<file path="config.mk">
export PLATFORM = ihp-sg13g2
export DESIGN_NAME = hi_lo_unit
export DESIGN_NICKNAME = d
export VERILOG_FILES = /design/src/rtl/mips_pkg.sv /design/src/rtl/hi_lo_unit.sv
export SDC_FILE = /design/constraint.sdc
export NUM_CORES = 1
export LEC_CHECK = 0
export ABC_CLOCK_PERIOD_IN_PS = 6900
export BUFFER_PORTS_ARGS = -buffer_cell sg13g2_buf_1
export CAP_MARGIN = 15
export CORE_UTILIZATION = 58
export CTS_CLUSTER_SIZE = 5
export DETAILED_ROUTE_END_ITERATION = 7
export PLACE_DENSITY = 0.74
export SLEW_MARGIN = 0
export SYNTH_ARGS = -nofsm -noshare
export SYNTH_HDL_FRONTEND = slang
export SYNTH_SLANG_ARGS = --single-unit
export TNS_END_PERCENT = 10
</file>
<file path="constraint.sdc">
create_clock -name clk -period 6.9 [get_ports clk]
set_input_delay 0.345 -clock clk [delete_from_list [all_inputs] [get_ports clk]]
set_output_delay 0.345 -clock clk [all_outputs]
set_load 0.01 [all_outputs]
</file>
<file path="src/rtl/mips_pkg.sv">
// rtl/mips_pkg.sv - shared MIPS funct codes and HI/LO unit state encoding
//
// Purpose: constants shared between the control unit and the HI/LO unit.
// Ports:   none (package).

package mips_pkg;

   // R-type funct codes that write HI/LO
   localparam logic [5:0] FUNCT_MTHI  = 6'h11;
   localparam logic [5:0] FUNCT_MTLO  = 6'h13;
   localparam logic [5:0] FUNCT_MULT  = 6'h18;
   localparam logic [5:0] FUNCT_MULTU = 6'h19;
   localparam logic [5:0] FUNCT_DIV   = 6'h1A;
   localparam logic [5:0] FUNCT_DIVU  = 6'h1B;

   typedef enum logic [1:0] {
      IDLE = 2'd0,
      MUL  = 2'd1,
      DIV  = 2'd2,
      FIX  = 2'd3
   } hilo_state_t;

endpackage

</file>
<file path="src/rtl/hi_lo_unit.sv">
// rtl/hi_lo_unit.sv - iterative MULT/MULTU/DIV/DIVU unit with HI/LO register pair
//
// Purpose: executes the HI/LO writers of the MIPS execute stage. Multiplies by
//          radix-2 shift-add and divides by radix-2 restoring division, one bit
//          per cycle, on magnitudes; a final FIX cycle applies sign correction.
// Ports:
//   clk        rising-edge clock
//   reset      synchronous, active-high
//   start      qualifies funct for one cycle (ignored while busy)
//   funct      instruction[5:0]
//   operand_a  rs: multiplicand / dividend / MTHI-MTLO source
//   operand_b  rt: multiplier / divisor
//   hi, lo     registered HI/LO
//   busy       high whenever the unit is not IDLE

module hi_lo_unit
   import mips_pkg::*;
#(
   parameter int WIDTH = 32
) (
   input  logic             clk,
   input  logic             reset,
   input  logic             start,
   input  logic [5:0]       funct,
   input  logic [WIDTH-1:0] operand_a,
   input  logic [WIDTH-1:0] operand_b,
   output logic [WIDTH-1:0] hi,
   output logic [WIDTH-1:0] lo,
   output logic             busy
);

   localparam int                 CW       = $clog2(WIDTH);
   localparam logic [CW-1:0]      CNT_LAST = CW'(WIDTH - 1);
   localparam logic [CW-1:0]      CNT_ONE  = CW'(1);
   localparam logic [CW-1:0]      CNT_ZERO = '0;
   localparam logic [WIDTH-1:0]   ONE_W    = WIDTH'(1);
   localparam logic [WIDTH-1:0]   ONES_W   = '1;
   localparam logic [WIDTH-1:0]   ZERO_W   = '0;
   localparam logic [2*WIDTH-1:0] ONE_2W   = (2*WIDTH)'(1);

   hilo_state_t state, state_next;

   logic [CW-1:0]      count;
   // Shared working register: {accumulator/remainder, multiplier/dividend}
   logic [2*WIDTH-1:0] work, work_next;
   logic [WIDTH-1:0]   b_mag;
   logic [WIDTH-1:0]   a_raw;
   logic               div_op;
   logic               neg_main;   // product / quotient must be negated
   logic               neg_rem;    // remainder takes the dividend's sign
   logic               div_zero;

   // ---------------- decode of the incoming instruction ----------------
   logic             op_mul, op_div, op_signed, a_neg, b_neg, accept;
   logic [WIDTH-1:0] a_mag, b_mag_in;

   always_comb begin
      op_mul    = (funct == FUNCT_MULT) || (funct == FUNCT_MULTU);
      op_div    = (funct == FUNCT_DIV)  || (funct == FUNCT_DIVU);
      op_signed = (funct == FUNCT_MULT) || (funct == FUNCT_DIV);
      a_neg     = op_signed & operand_a[WIDTH-1];
      b_neg     = op_signed & operand_b[WIDTH-1];
      // 0x80000000 negates to itself, which is exactly the unsigned 2^31 wanted
      a_mag     = a_neg ? (~operand_a + ONE_W) : operand_a;
      b_mag_in  = b_neg ? (~operand_b + ONE_W) : operand_b;
      accept    = start && (state == IDLE);
   end

   // ---------------- shared adder / subtractor ----------------
   // MUL: upper half + multiplicand. DIV: {remainder, next dividend bit} - divisor,
   // where the carry out of the extra top bit means "no borrow".
   logic [WIDTH:0]   add_x, add_y;
   logic             add_cin;
   logic [WIDTH+1:0] add_sum;

   always_comb begin
      if (state == DIV) begin
         add_x   = work[2*WIDTH-1:WIDTH-1];
         add_y   = ~{1'b0, b_mag};
         add_cin = 1'b1;
      end else begin
         add_x   = {1'b0, work[2*WIDTH-1:WIDTH]};
         add_y   = {1'b0, b_mag};
         add_cin = 1'b0;
      end
      add_sum = {1'b0, add_x} + {1'b0, add_y} + {{(WIDTH+1){1'b0}}, add_cin};
   end

   always_comb begin
      work_next = work;
      if (state == MUL) begin
         work_next = work[0] ? {add_sum[WIDTH:0], work[WIDTH-1:1]}
                             : {1'b0, work[2*WIDTH-1:1]};
      end else if (state == DIV) begin
         work_next = add_sum[WIDTH+1] ? {add_sum[WIDTH-1:0], work[WIDTH-2:0], 1'b1}
                                      : {work[2*WIDTH-2:0], 1'b0};
      end
   end

   // ---------------- sign correction for the FIX cycle ----------------
   logic [2*WIDTH-1:0] prod_neg;
   logic [WIDTH-1:0]   quo_neg, rem_neg, fix_hi, fix_lo;

   always_comb begin
      prod_neg = ~work + ONE_2W;
      quo_neg  = ~work[WIDTH-1:0] + ONE_W;
      rem_neg  = ~work[2*WIDTH-1:WIDTH] + ONE_W;
      fix_hi   = work[2*WIDTH-1:WIDTH];
      fix_lo   = work[WIDTH-1:0];
      if (!div_op) begin
         if (neg_main) begin
            fix_hi = prod_neg[2*WIDTH-1:WIDTH];
            fix_lo = prod_neg[WIDTH-1:0];
         end
      end else if (div_zero) begin
         fix_hi = a_raw;
         fix_lo = ONES_W;
      end else begin
         if (neg_main) fix_lo = quo_neg;
         if (neg_rem)  fix_hi = rem_neg;
      end
   end

   // ---------------- state machine ----------------
   always_ff @(posedge clk) begin
      if (reset) state <= IDLE;
      else       state <= state_next;
   end

   always_comb begin
      state_next = state;
      case (state)
         IDLE: begin
            if (accept && op_mul)      state_next = MUL;
            else if (accept && op_div) state_next = DIV;
         end
         MUL, DIV: begin
            if (count == CNT_ZERO) state_next = FIX;
         end
         FIX:     state_next = IDLE;
         default: state_next = IDLE;
      endcase
   end

   assign busy = (state != IDLE);

   // ---------------- datapath and HI/LO registers ----------------
   always_ff @(posedge clk) begin
      if (reset) begin
         hi       <= ZERO_W;
         lo       <= ZERO_W;
         work     <= '0;
         count    <= CNT_ZERO;
         b_mag    <= ZERO_W;
         a_raw    <= ZERO_W;
         div_op   <= 1'b0;
         neg_main <= 1'b0;
         neg_rem  <= 1'b0;
         div_zero <= 1'b0;
      end else begin
         case (state)
            IDLE: begin
               if (accept) begin
                  if (funct == FUNCT_MTHI) hi <= operand_a;
                  if (funct == FUNCT_MTLO) lo <= operand_a;
                  if (op_mul || op_div) begin
                     work     <= {ZERO_W, a_mag};
                     b_mag    <= b_mag_in;
                     a_raw    <= operand_a;
                     count    <= CNT_LAST;
                     div_op   <= op_div;
                     neg_main <= a_neg ^ b_neg;
                     neg_rem  <= a_neg;
                     div_zero <= op_div && (operand_b == ZERO_W);
                  end
               end
            end
            MUL, DIV: begin
               work <= work_next;
               if (count != CNT_ZERO) count <= count - CNT_ONE;
            end
            FIX: begin
               hi <= fix_hi;
               lo <= fix_lo;
            end
            default: ;
         endcase
      end
   end

endmodule
</file>
==> qor.yml, run 1 <==
sta:
  fin_tns_setup_ns: 0
  rsz0062_at_grt: "no"
  setup_viol: 0
  whs_ns: 0.196
  maxSlewViolCount: 0
  drv_fanout: 0
  slew-limit-headroom: 0.752
  final.setup_skew_ns: 0.0141
  fmax_ghz: 0.246
  fin_crit_sh: 0.589
  tightestPinTransition_ns: 0.621
  min_period_ns: 4.07
  hold_viol_final: 0
layout:
  nets: 2942
  drive_gt1_frac: 0.0268
  n_antenna_cell: 0
  area_growth_pct: 11.9
route:
  drt_wl_total_um: 81700
  drt_iter0_drc: 1498
  viasPerCell: 6.64
  vias: 19083
  metal4WireLength_um: 6960
  drc: 0
  metal2_length_um: 37400
  ant_nets: 0
  routedWlPerCell_um: 28.4
  wl_metal3_um: 37200
  firstDrtPassIters: 5
clock_network:
  cts_hold_buf: 0
  insertion_delay_ns: 0.33
  path_clk_slew_ns: 0.02
  htreeDepth: 3
  clockBufferDepth: 3
  cts_setup_buffers: 0
  cts_buffers: 50
  tritoncts: "built"
  clockRootBuffer: "buf_8"
  clkSinkCount: 203
  cts_resized: 0
power:
  peakVddDrop_v: 0.00376
  power_switching_w: 0.00135
  p_comb_frac: 0.256
  p_sw_frac: 0.291
  powerDensity_mw_per_mm2: 127
  power_leakage_nw: 1360
  internal_power_w: 0.00328
  seqPwrFrac: 0.406
  pwr-share-clk: 0.338
yosys:
  postSynthCellCount: 2545
  synth_top_area_frac: 0.306
  synth.distinct_cells: 38
  ys_ff_latch: 203
  yosysSeqAreaShare: 0.306
  synthFlopType: "dfrbpq_1"
  yosysWarnings: 1
  yosysTopAreaCell: "dfrbpq_1"
  syn_avg_cell_area_um2: 12.8
  yosys-top-cells-area: "dfrbpq_1 31%, o21ai_1 8.2%, a21oi_1 6.9%"
  syn_area_mm2: 0.0325
placed_design:
  gp_routability_congestion: 0.529
  port_buffers: 137
  hpwl_um: 66200
critical_path:
  crit_required_ns: 7.08
  cp_max_fo: 8
  endpoint_kind: "register"
  crit_arrival_ns: 4.25
  critical_path_class: "reg -> reg"
  start_kind: "register"
floorplanning:
  start_util: 0.587
  coreArea_mm2: 0.0553
  tap_cells: 0
  die_h_um: 272
  io_pins: 138
  die-area_mm2: 0.0738
  die_width_um: 272
  rows: 62
hold_path:
  hold_path.class: "in -> reg"
global_route:
  overflow: 0
  grt_pass1_vias: 18316
  grt_pass1_wl_um: 126000
  antenna_found_initial: 0
  grt_util_all_layers: 0.143
  grt_max_degree: 9
job:
  maxCapViolCount: 0
outcome:
  status: "finished clean"
-- stage by stage --
stage | cell area [µm²] | worst slack, ns | total power [W] | cells | utilization
2_1_floorplan | 33900 | 4.51 | 0.00278 | 2747 | -
3_3_place_gp | 33900 | 3.17 | 0.00300 | 2817 | 0.613
3_5_place_dp | 33900 | 2.96 | 0.00303 | 2817 | 0.613
4_1_cts | 36300 | 2.92 | 0.00459 | 2875 | 0.656
5_1_grt | 36300 | 2.50 | 0.00480 | 2875 | 0.656
6_report | 36300 | 2.83 | 0.00463 | 2875 | 0.656
-- critical path, cell delays in order (launching register included) --
cell and delay, ns:
dfrbpq_1 0.25, nand2b_1 0.16, buf_1 0.17, buf_1 0.17
buf_1 0.22, buf_1 0.22, buf_1 0.21, buf_1 0.20
buf_1 0.19, nand2_1 0.10, o21ai_1 0.06, xnor2_1 0.21
and2_1 0.16, and2_1 0.10, and2_1 0.09, o21ai_1 0.06
and4_1 0.18, nor2_2 0.17, buf_1 0.20, buf_1 0.22
buf_1 0.24, mux2_1 0.21, a221oi_1 0.13
-- power by group through the flow --
stage / clock, W / combinational [W] / sequential (W)
final: 0.00157 / 0.00119 / 0.00188
after global routing: 0.00161 / 0.00129 / 0.00189
after detailed placement: 0 / 0.00114 / 0.00189
after CTS: 0.00156 / 0.00115 / 0.00188
after global placement: 0 / 0.00112 / 0.00188
after floorplan: 0 / 0.000978 / 0.00180
-- synth_stat cells (25+ instances only) --
cell / n
dfrbpq_1: 203
buf_1: 249
xor2_1: 43
buf_2: 37
o21ai_1: 294
a22oi_1: 30
nand3_1: 60
nor2_1: 231
a21oi_1: 248
a221oi_1: 123
nand2_1: 292
inv_1: 118
a21o_1: 25
and2_1: 45
nand2b_1: 61
xnor2_1: 152
nor3_1: 71
mux2_1: 48
nor2b_1: 43
-- logic make-up (layout without fill, tap and decap cells) --
| kind of cell | after synthesis | after routing | synth area share |
|---|---|---|---|
| buf+inv | 441 | 569 | 0.108 |
| flops | 203 | 203 | 0.306 |
| mux | 49 | 49 | 0.0274 |
| other cells | 1 | 203 | 0.000224 |
| simple gates | 934 | 934 | 0.244 |
| compound gates | 722 | 722 | 0.227 |
| xor+xnor | 195 | 195 | 0.0872 |
-- layout by cell type, fill, tap and decap left out, types with 43 or more instances in the layout --
cell	instances
a21oi_1	248
a221oi_1	123
and2_1	45
buf_1	391
buf_16	48
dfrbpq_1	203
inv_1	118
mux2_1	48
nand2_1	292
nand2b_1	61
nand3_1	60
nor2_1	231
nor2b_1	43
nor3_1	71
o21ai_1	294
tiehi	203
xnor2_1	152
xor2_1	43
-- area by class of cell --
| class | count | area [µm²] |
|---|---|---|
| flip-flops and latches | 203 | 9940 |
| clock inverters | 1 | 7.26 |
| fillers | 2908 | 19000 |
| clock buffers | 57 | 2390 |
| tie cells | 203 | 1470 |
| inverters | 120 | 657 |
| repair buffers | 391 | 2840 |
| multi-input cells | 1900 | 19000 |
-- layer usage --
layer,share of wire,global-route usage
Metal2,0.46,0.343
Metal3,0.46,0.232
Metal4,0.085,0.00728
Metal5,0.0012,0
-- path summary, 6_finish.rpt --
kind	slack (ns)	from	cells after the start	end
max reg2reg	2.83	state[0]	22	work[43]
min	0.20	operand_a[26]	3	a_raw[26]
min reg2reg	0.30	lo[27]	2	lo[27]
max	2.83	state[0]	22	work[43]
-- state kept, by name (all words and copies together), names as in the netlist --
register,count
work,64
a_raw,32
b_mag,32
hi,32
lo,32
count,5
state,2
div_op,1
div_zero,1
neg_main,1
neg_rem,1
No activity file was read; power rests on OpenSTA's default activity.
==> run 2, diff against run 1 <==
--- a/config.mk
+++ b/config.mk
@@ -5,7 +5,7 @@
 export SDC_FILE = /design/constraint.sdc
 export NUM_CORES = 1
 export LEC_CHECK = 0
-export ABC_CLOCK_PERIOD_IN_PS = 6900
+export ABC_CLOCK_PERIOD_IN_PS = 3900
 export BUFFER_PORTS_ARGS = -buffer_cell sg13g2_buf_1
 export CAP_MARGIN = 15
 export CORE_UTILIZATION = 58
==> constraint.sdc (replaced) <==
create_clock -name clk -period 3.9 [get_ports clk]
set_input_delay 0.195 -clock clk [delete_from_list [all_inputs] [get_ports clk]]
set_output_delay 0.195 -clock clk [all_outputs]
set_load 0.01 [all_outputs]
==> run 2 against run 1 <==
Compared with the run above: first-iteration DRC count is 11% higher; clock power is 76% higher; wire length is 1.6% higher; global-route usage is 0.17 points higher; total power is 77% higher; hold slack worse by 0.13 ns; sequential cell count stayed put; cell count is 0.17% higher; via count is 0.73% higher; clock-buffer cell count stayed put; die area stayed put; critical endpoint is now work[45]; largest cell class unchanged.
==> qor.yml, run 2 (synthesized netlist as in run 1, its figures left out) <==
sta:
  fmax_ghz: 0.288  # was 0.246 GHz
  hold_viol_final: 0  # unchanged
  final.setup_skew_ns: 0.0127  # was 0.0141 ns
  fin_tns_setup_ns: 0  # unchanged
  tightestPinTransition_ns: 0.602  # was 0.621 ns
  slew-limit-headroom: 0.760  # was 0.752
  rsz0062_at_grt: "no"  # unchanged
  min_period_ns: 3.47  # was 4.07 ns
  setup_viol: 0  # unchanged
  drv_fanout: 0  # unchanged
  fin_crit_sh: 0.889  # was 0.589
  maxSlewViolCount: 0  # unchanged
clock_network:
  htreeDepth: 3  # unchanged
  cts_buffers: 50  # unchanged
  cts_setup_buffers: 0  # unchanged
  path_clk_slew_ns: 0.02  # about the same
  clkSinkCount: 203  # unchanged
  clockBufferDepth: 3  # unchanged
  insertion_delay_ns: 0.32  # was 0.33 ns
  cts_resized: 0  # unchanged
  cts_hold_buf: 0  # unchanged
  tritoncts: "built"  # unchanged
  clockRootBuffer: "buf_8"  # unchanged
critical_path:
  crit_arrival_ns: 3.67  # was 4.25 ns
  cp.depth: 16  # was 22
  r2r_cells: 16  # was 22
  path_cells: "nand2b_1 > buf_1 > buf_1 > mux2_1 > xnor2_1 > o21ai_1 > a221oi_1 > a221oi_1 > nor3_2 > or4_1 > a21oi_2 > nor2_2 > buf_1 > buf_1 > mux2_1 > a21o_1"  # was nand2b_1 > buf_1 > buf_1 > buf_1 > buf_1 > buf_1 > buf_1 > buf_1 > nand2_1 > o21ai_1 > xnor2_1 > and2_1 > and2_1 > and2_1 > o21ai_1 > and4_1 > nor2_2 > buf_1 > buf_1 > buf_1 > mux2_1 > a221oi_1
  start_kind: "register"  # unchanged
  cp_max_fo: 8  # unchanged
  crit_top_cell: "buf_1"  # unchanged
  crit_required_ns: 4.10  # was 7.08 ns
  critPathMaxStageDelay_ns: 0.29  # was 0.25 ns
  slowest_stage: "nor3_2"  # was dfrbpq_1
  endpoint_kind: "register"  # unchanged
  critical_path_class: "reg -> reg"  # unchanged
  crit_buf_inv: 4  # was 10
  cpLargestDelayFamily: "compound AO/OA/AOI/OAI gates"  # was buffers and inverters
placed_design:
  hpwl_um: 67100  # was 66200 µm
  port_buffers: 137  # unchanged
  gp_routability_congestion: 0.555  # was 0.529
  place_inst: 2822  # was 2817
  dpl-instance-area_mm2: 0.0340  # was 0.0339 mm²
job:
  maxCapViolCount: 0  # unchanged
layout:
  final_cells: 2880  # was 2875
  n_antenna_cell: 0  # unchanged
  regMostFlops: "work"  # unchanged
  final_core_util: 0.657  # was 0.656
  final_cell_area_mm2: 0.0364  # was 0.0363 mm²
  drive_gt1_frac: 0.0274  # was 0.0268
  largest_reg_flops: 64  # unchanged
  most-common-layout-cells: "394 x buf_1, 294 x o21ai_1, 292 x nand2_1, 248 x a21oi_1, 231 x nor2_1"  # was 391 x buf_1, 294 x o21ai_1, 292 x nand2_1, 248 x a21oi_1, 231 x nor2_1
  area_growth_pct: 12.0  # was 11.9%
  final_common_cell: "buf_1"  # unchanged
  nets: 2947  # was 2942
floorplanning:
  die-area_mm2: 0.0738  # unchanged
  io_pins: 138  # unchanged
  rows: 62  # unchanged
  start_util: 0.587  # unchanged
  die_h_um: 272  # unchanged
  die_width_um: 272  # unchanged
  tap_cells: 0  # unchanged
  coreArea_mm2: 0.0553  # unchanged
route:
  drc: 0  # unchanged
  viasPerCell: 6.67  # was 6.64
  ant_nets: 0  # unchanged
  routedWlPerCell_um: 28.8  # was 28.4 µm
  vias: 19222  # was 19.1k
  drt_iter0_drc: 1656  # was 1498
  firstDrtPassIters: 5  # unchanged
  drt_wl_total_um: 82900  # was 81700 µm
global_route:
  grt_max_degree: 9  # unchanged
  overflow: 0  # unchanged
  antenna_found_initial: 0  # unchanged
  grt_pass1_vias: 18361  # was 18.3k
  grt_pass1_wl_um: 127000  # was 126000 µm
  grt_util_all_layers: 0.145  # was 0.143
power:
  peakVddDrop_v: 0.00656  # was 0.00376 V
  p_total_w: 0.00821  # was 0.00463 W
  powerDensity_mw_per_mm2: 226  # was 127 mW/mm²
  power_leakage_nw: 1370  # was 1360 nW
outcome:
  status: "finished clean"  # unchanged
hold_path:
  hold_path.class: "in -> reg"  # unchanged
  min_path_cells: 3  # unchanged
==> run 2: layout make-up <==
type / count / area, µm²
clock buffer: 57 / 2390
clock inverter: 1 / 7.26
fill: 2901 / 19000
inverter: 120 / 657
multi-input combinational: 1900 / 19000
sequential: 203 / 9940
tie: 203 / 1470
timing repair buffer: 396 / 2880
==> run 2: path summary, 6_finish.rpt <==
check / start / endpoint / slack (ns)
worst max-delay path: state[0] / work[45] / 0.43
worst min-delay path: operand_a[26] / a_raw[26] / 0.07
worst max register to register: state[0] / work[45] / 0.43
worst min register to register: a_raw[0] / a_raw[0] / 0.30
==> run 2: worst register-to-register path, stage by stage, from the launching register on <==
cell and delay, ns:
dfrbpq_1 0.22, nand2b_1 0.17, buf_1 0.20, buf_1 0.20, mux2_1 0.20, xnor2_1 0.12
o21ai_1 0.15, a221oi_1 0.26, a221oi_1 0.26, nor3_2 0.29, or4_1 0.19, a21oi_2 0.12
nor2_2 0.20, buf_1 0.19, buf_1 0.24, mux2_1 0.21, a21o_1 0.11
==> run 2: metal layers <==
layer | vias to the layer above | share of wire | track usage | wire length (µm)
Metal1 | 9280 | - | - | -
Metal2 | 8899 | 0.45 | 0.337 | 37700
Metal5 | - | 0.0017 | 0.000612 | 139
Metal3 | 1027 | 0.46 | 0.238 | 38200
Metal4 | 16 | 0.082 | 0.0132 | 6830
==> run 2: per-stage QoR <==
stage | hold slack (ns) | setup WS (ns)
final | 0.0665 | 0.432
after global routing | 0.0516 | 0.176
after CTS | 0.0367 | 0.521
after detailed placement | 0.293 | 0.535
after global placement | 0.286 | 0.665
after floorplan | 0.276 | 1.58
==> run 2: power by group <==
group | switching (W) | total, W | internal (W)
logic | 0.00137 | 0.00211 | 0.000741
registers | 0.000199 | 0.00333 | 0.00313
clock network | 0.000827 | 0.00277 | 0.00194
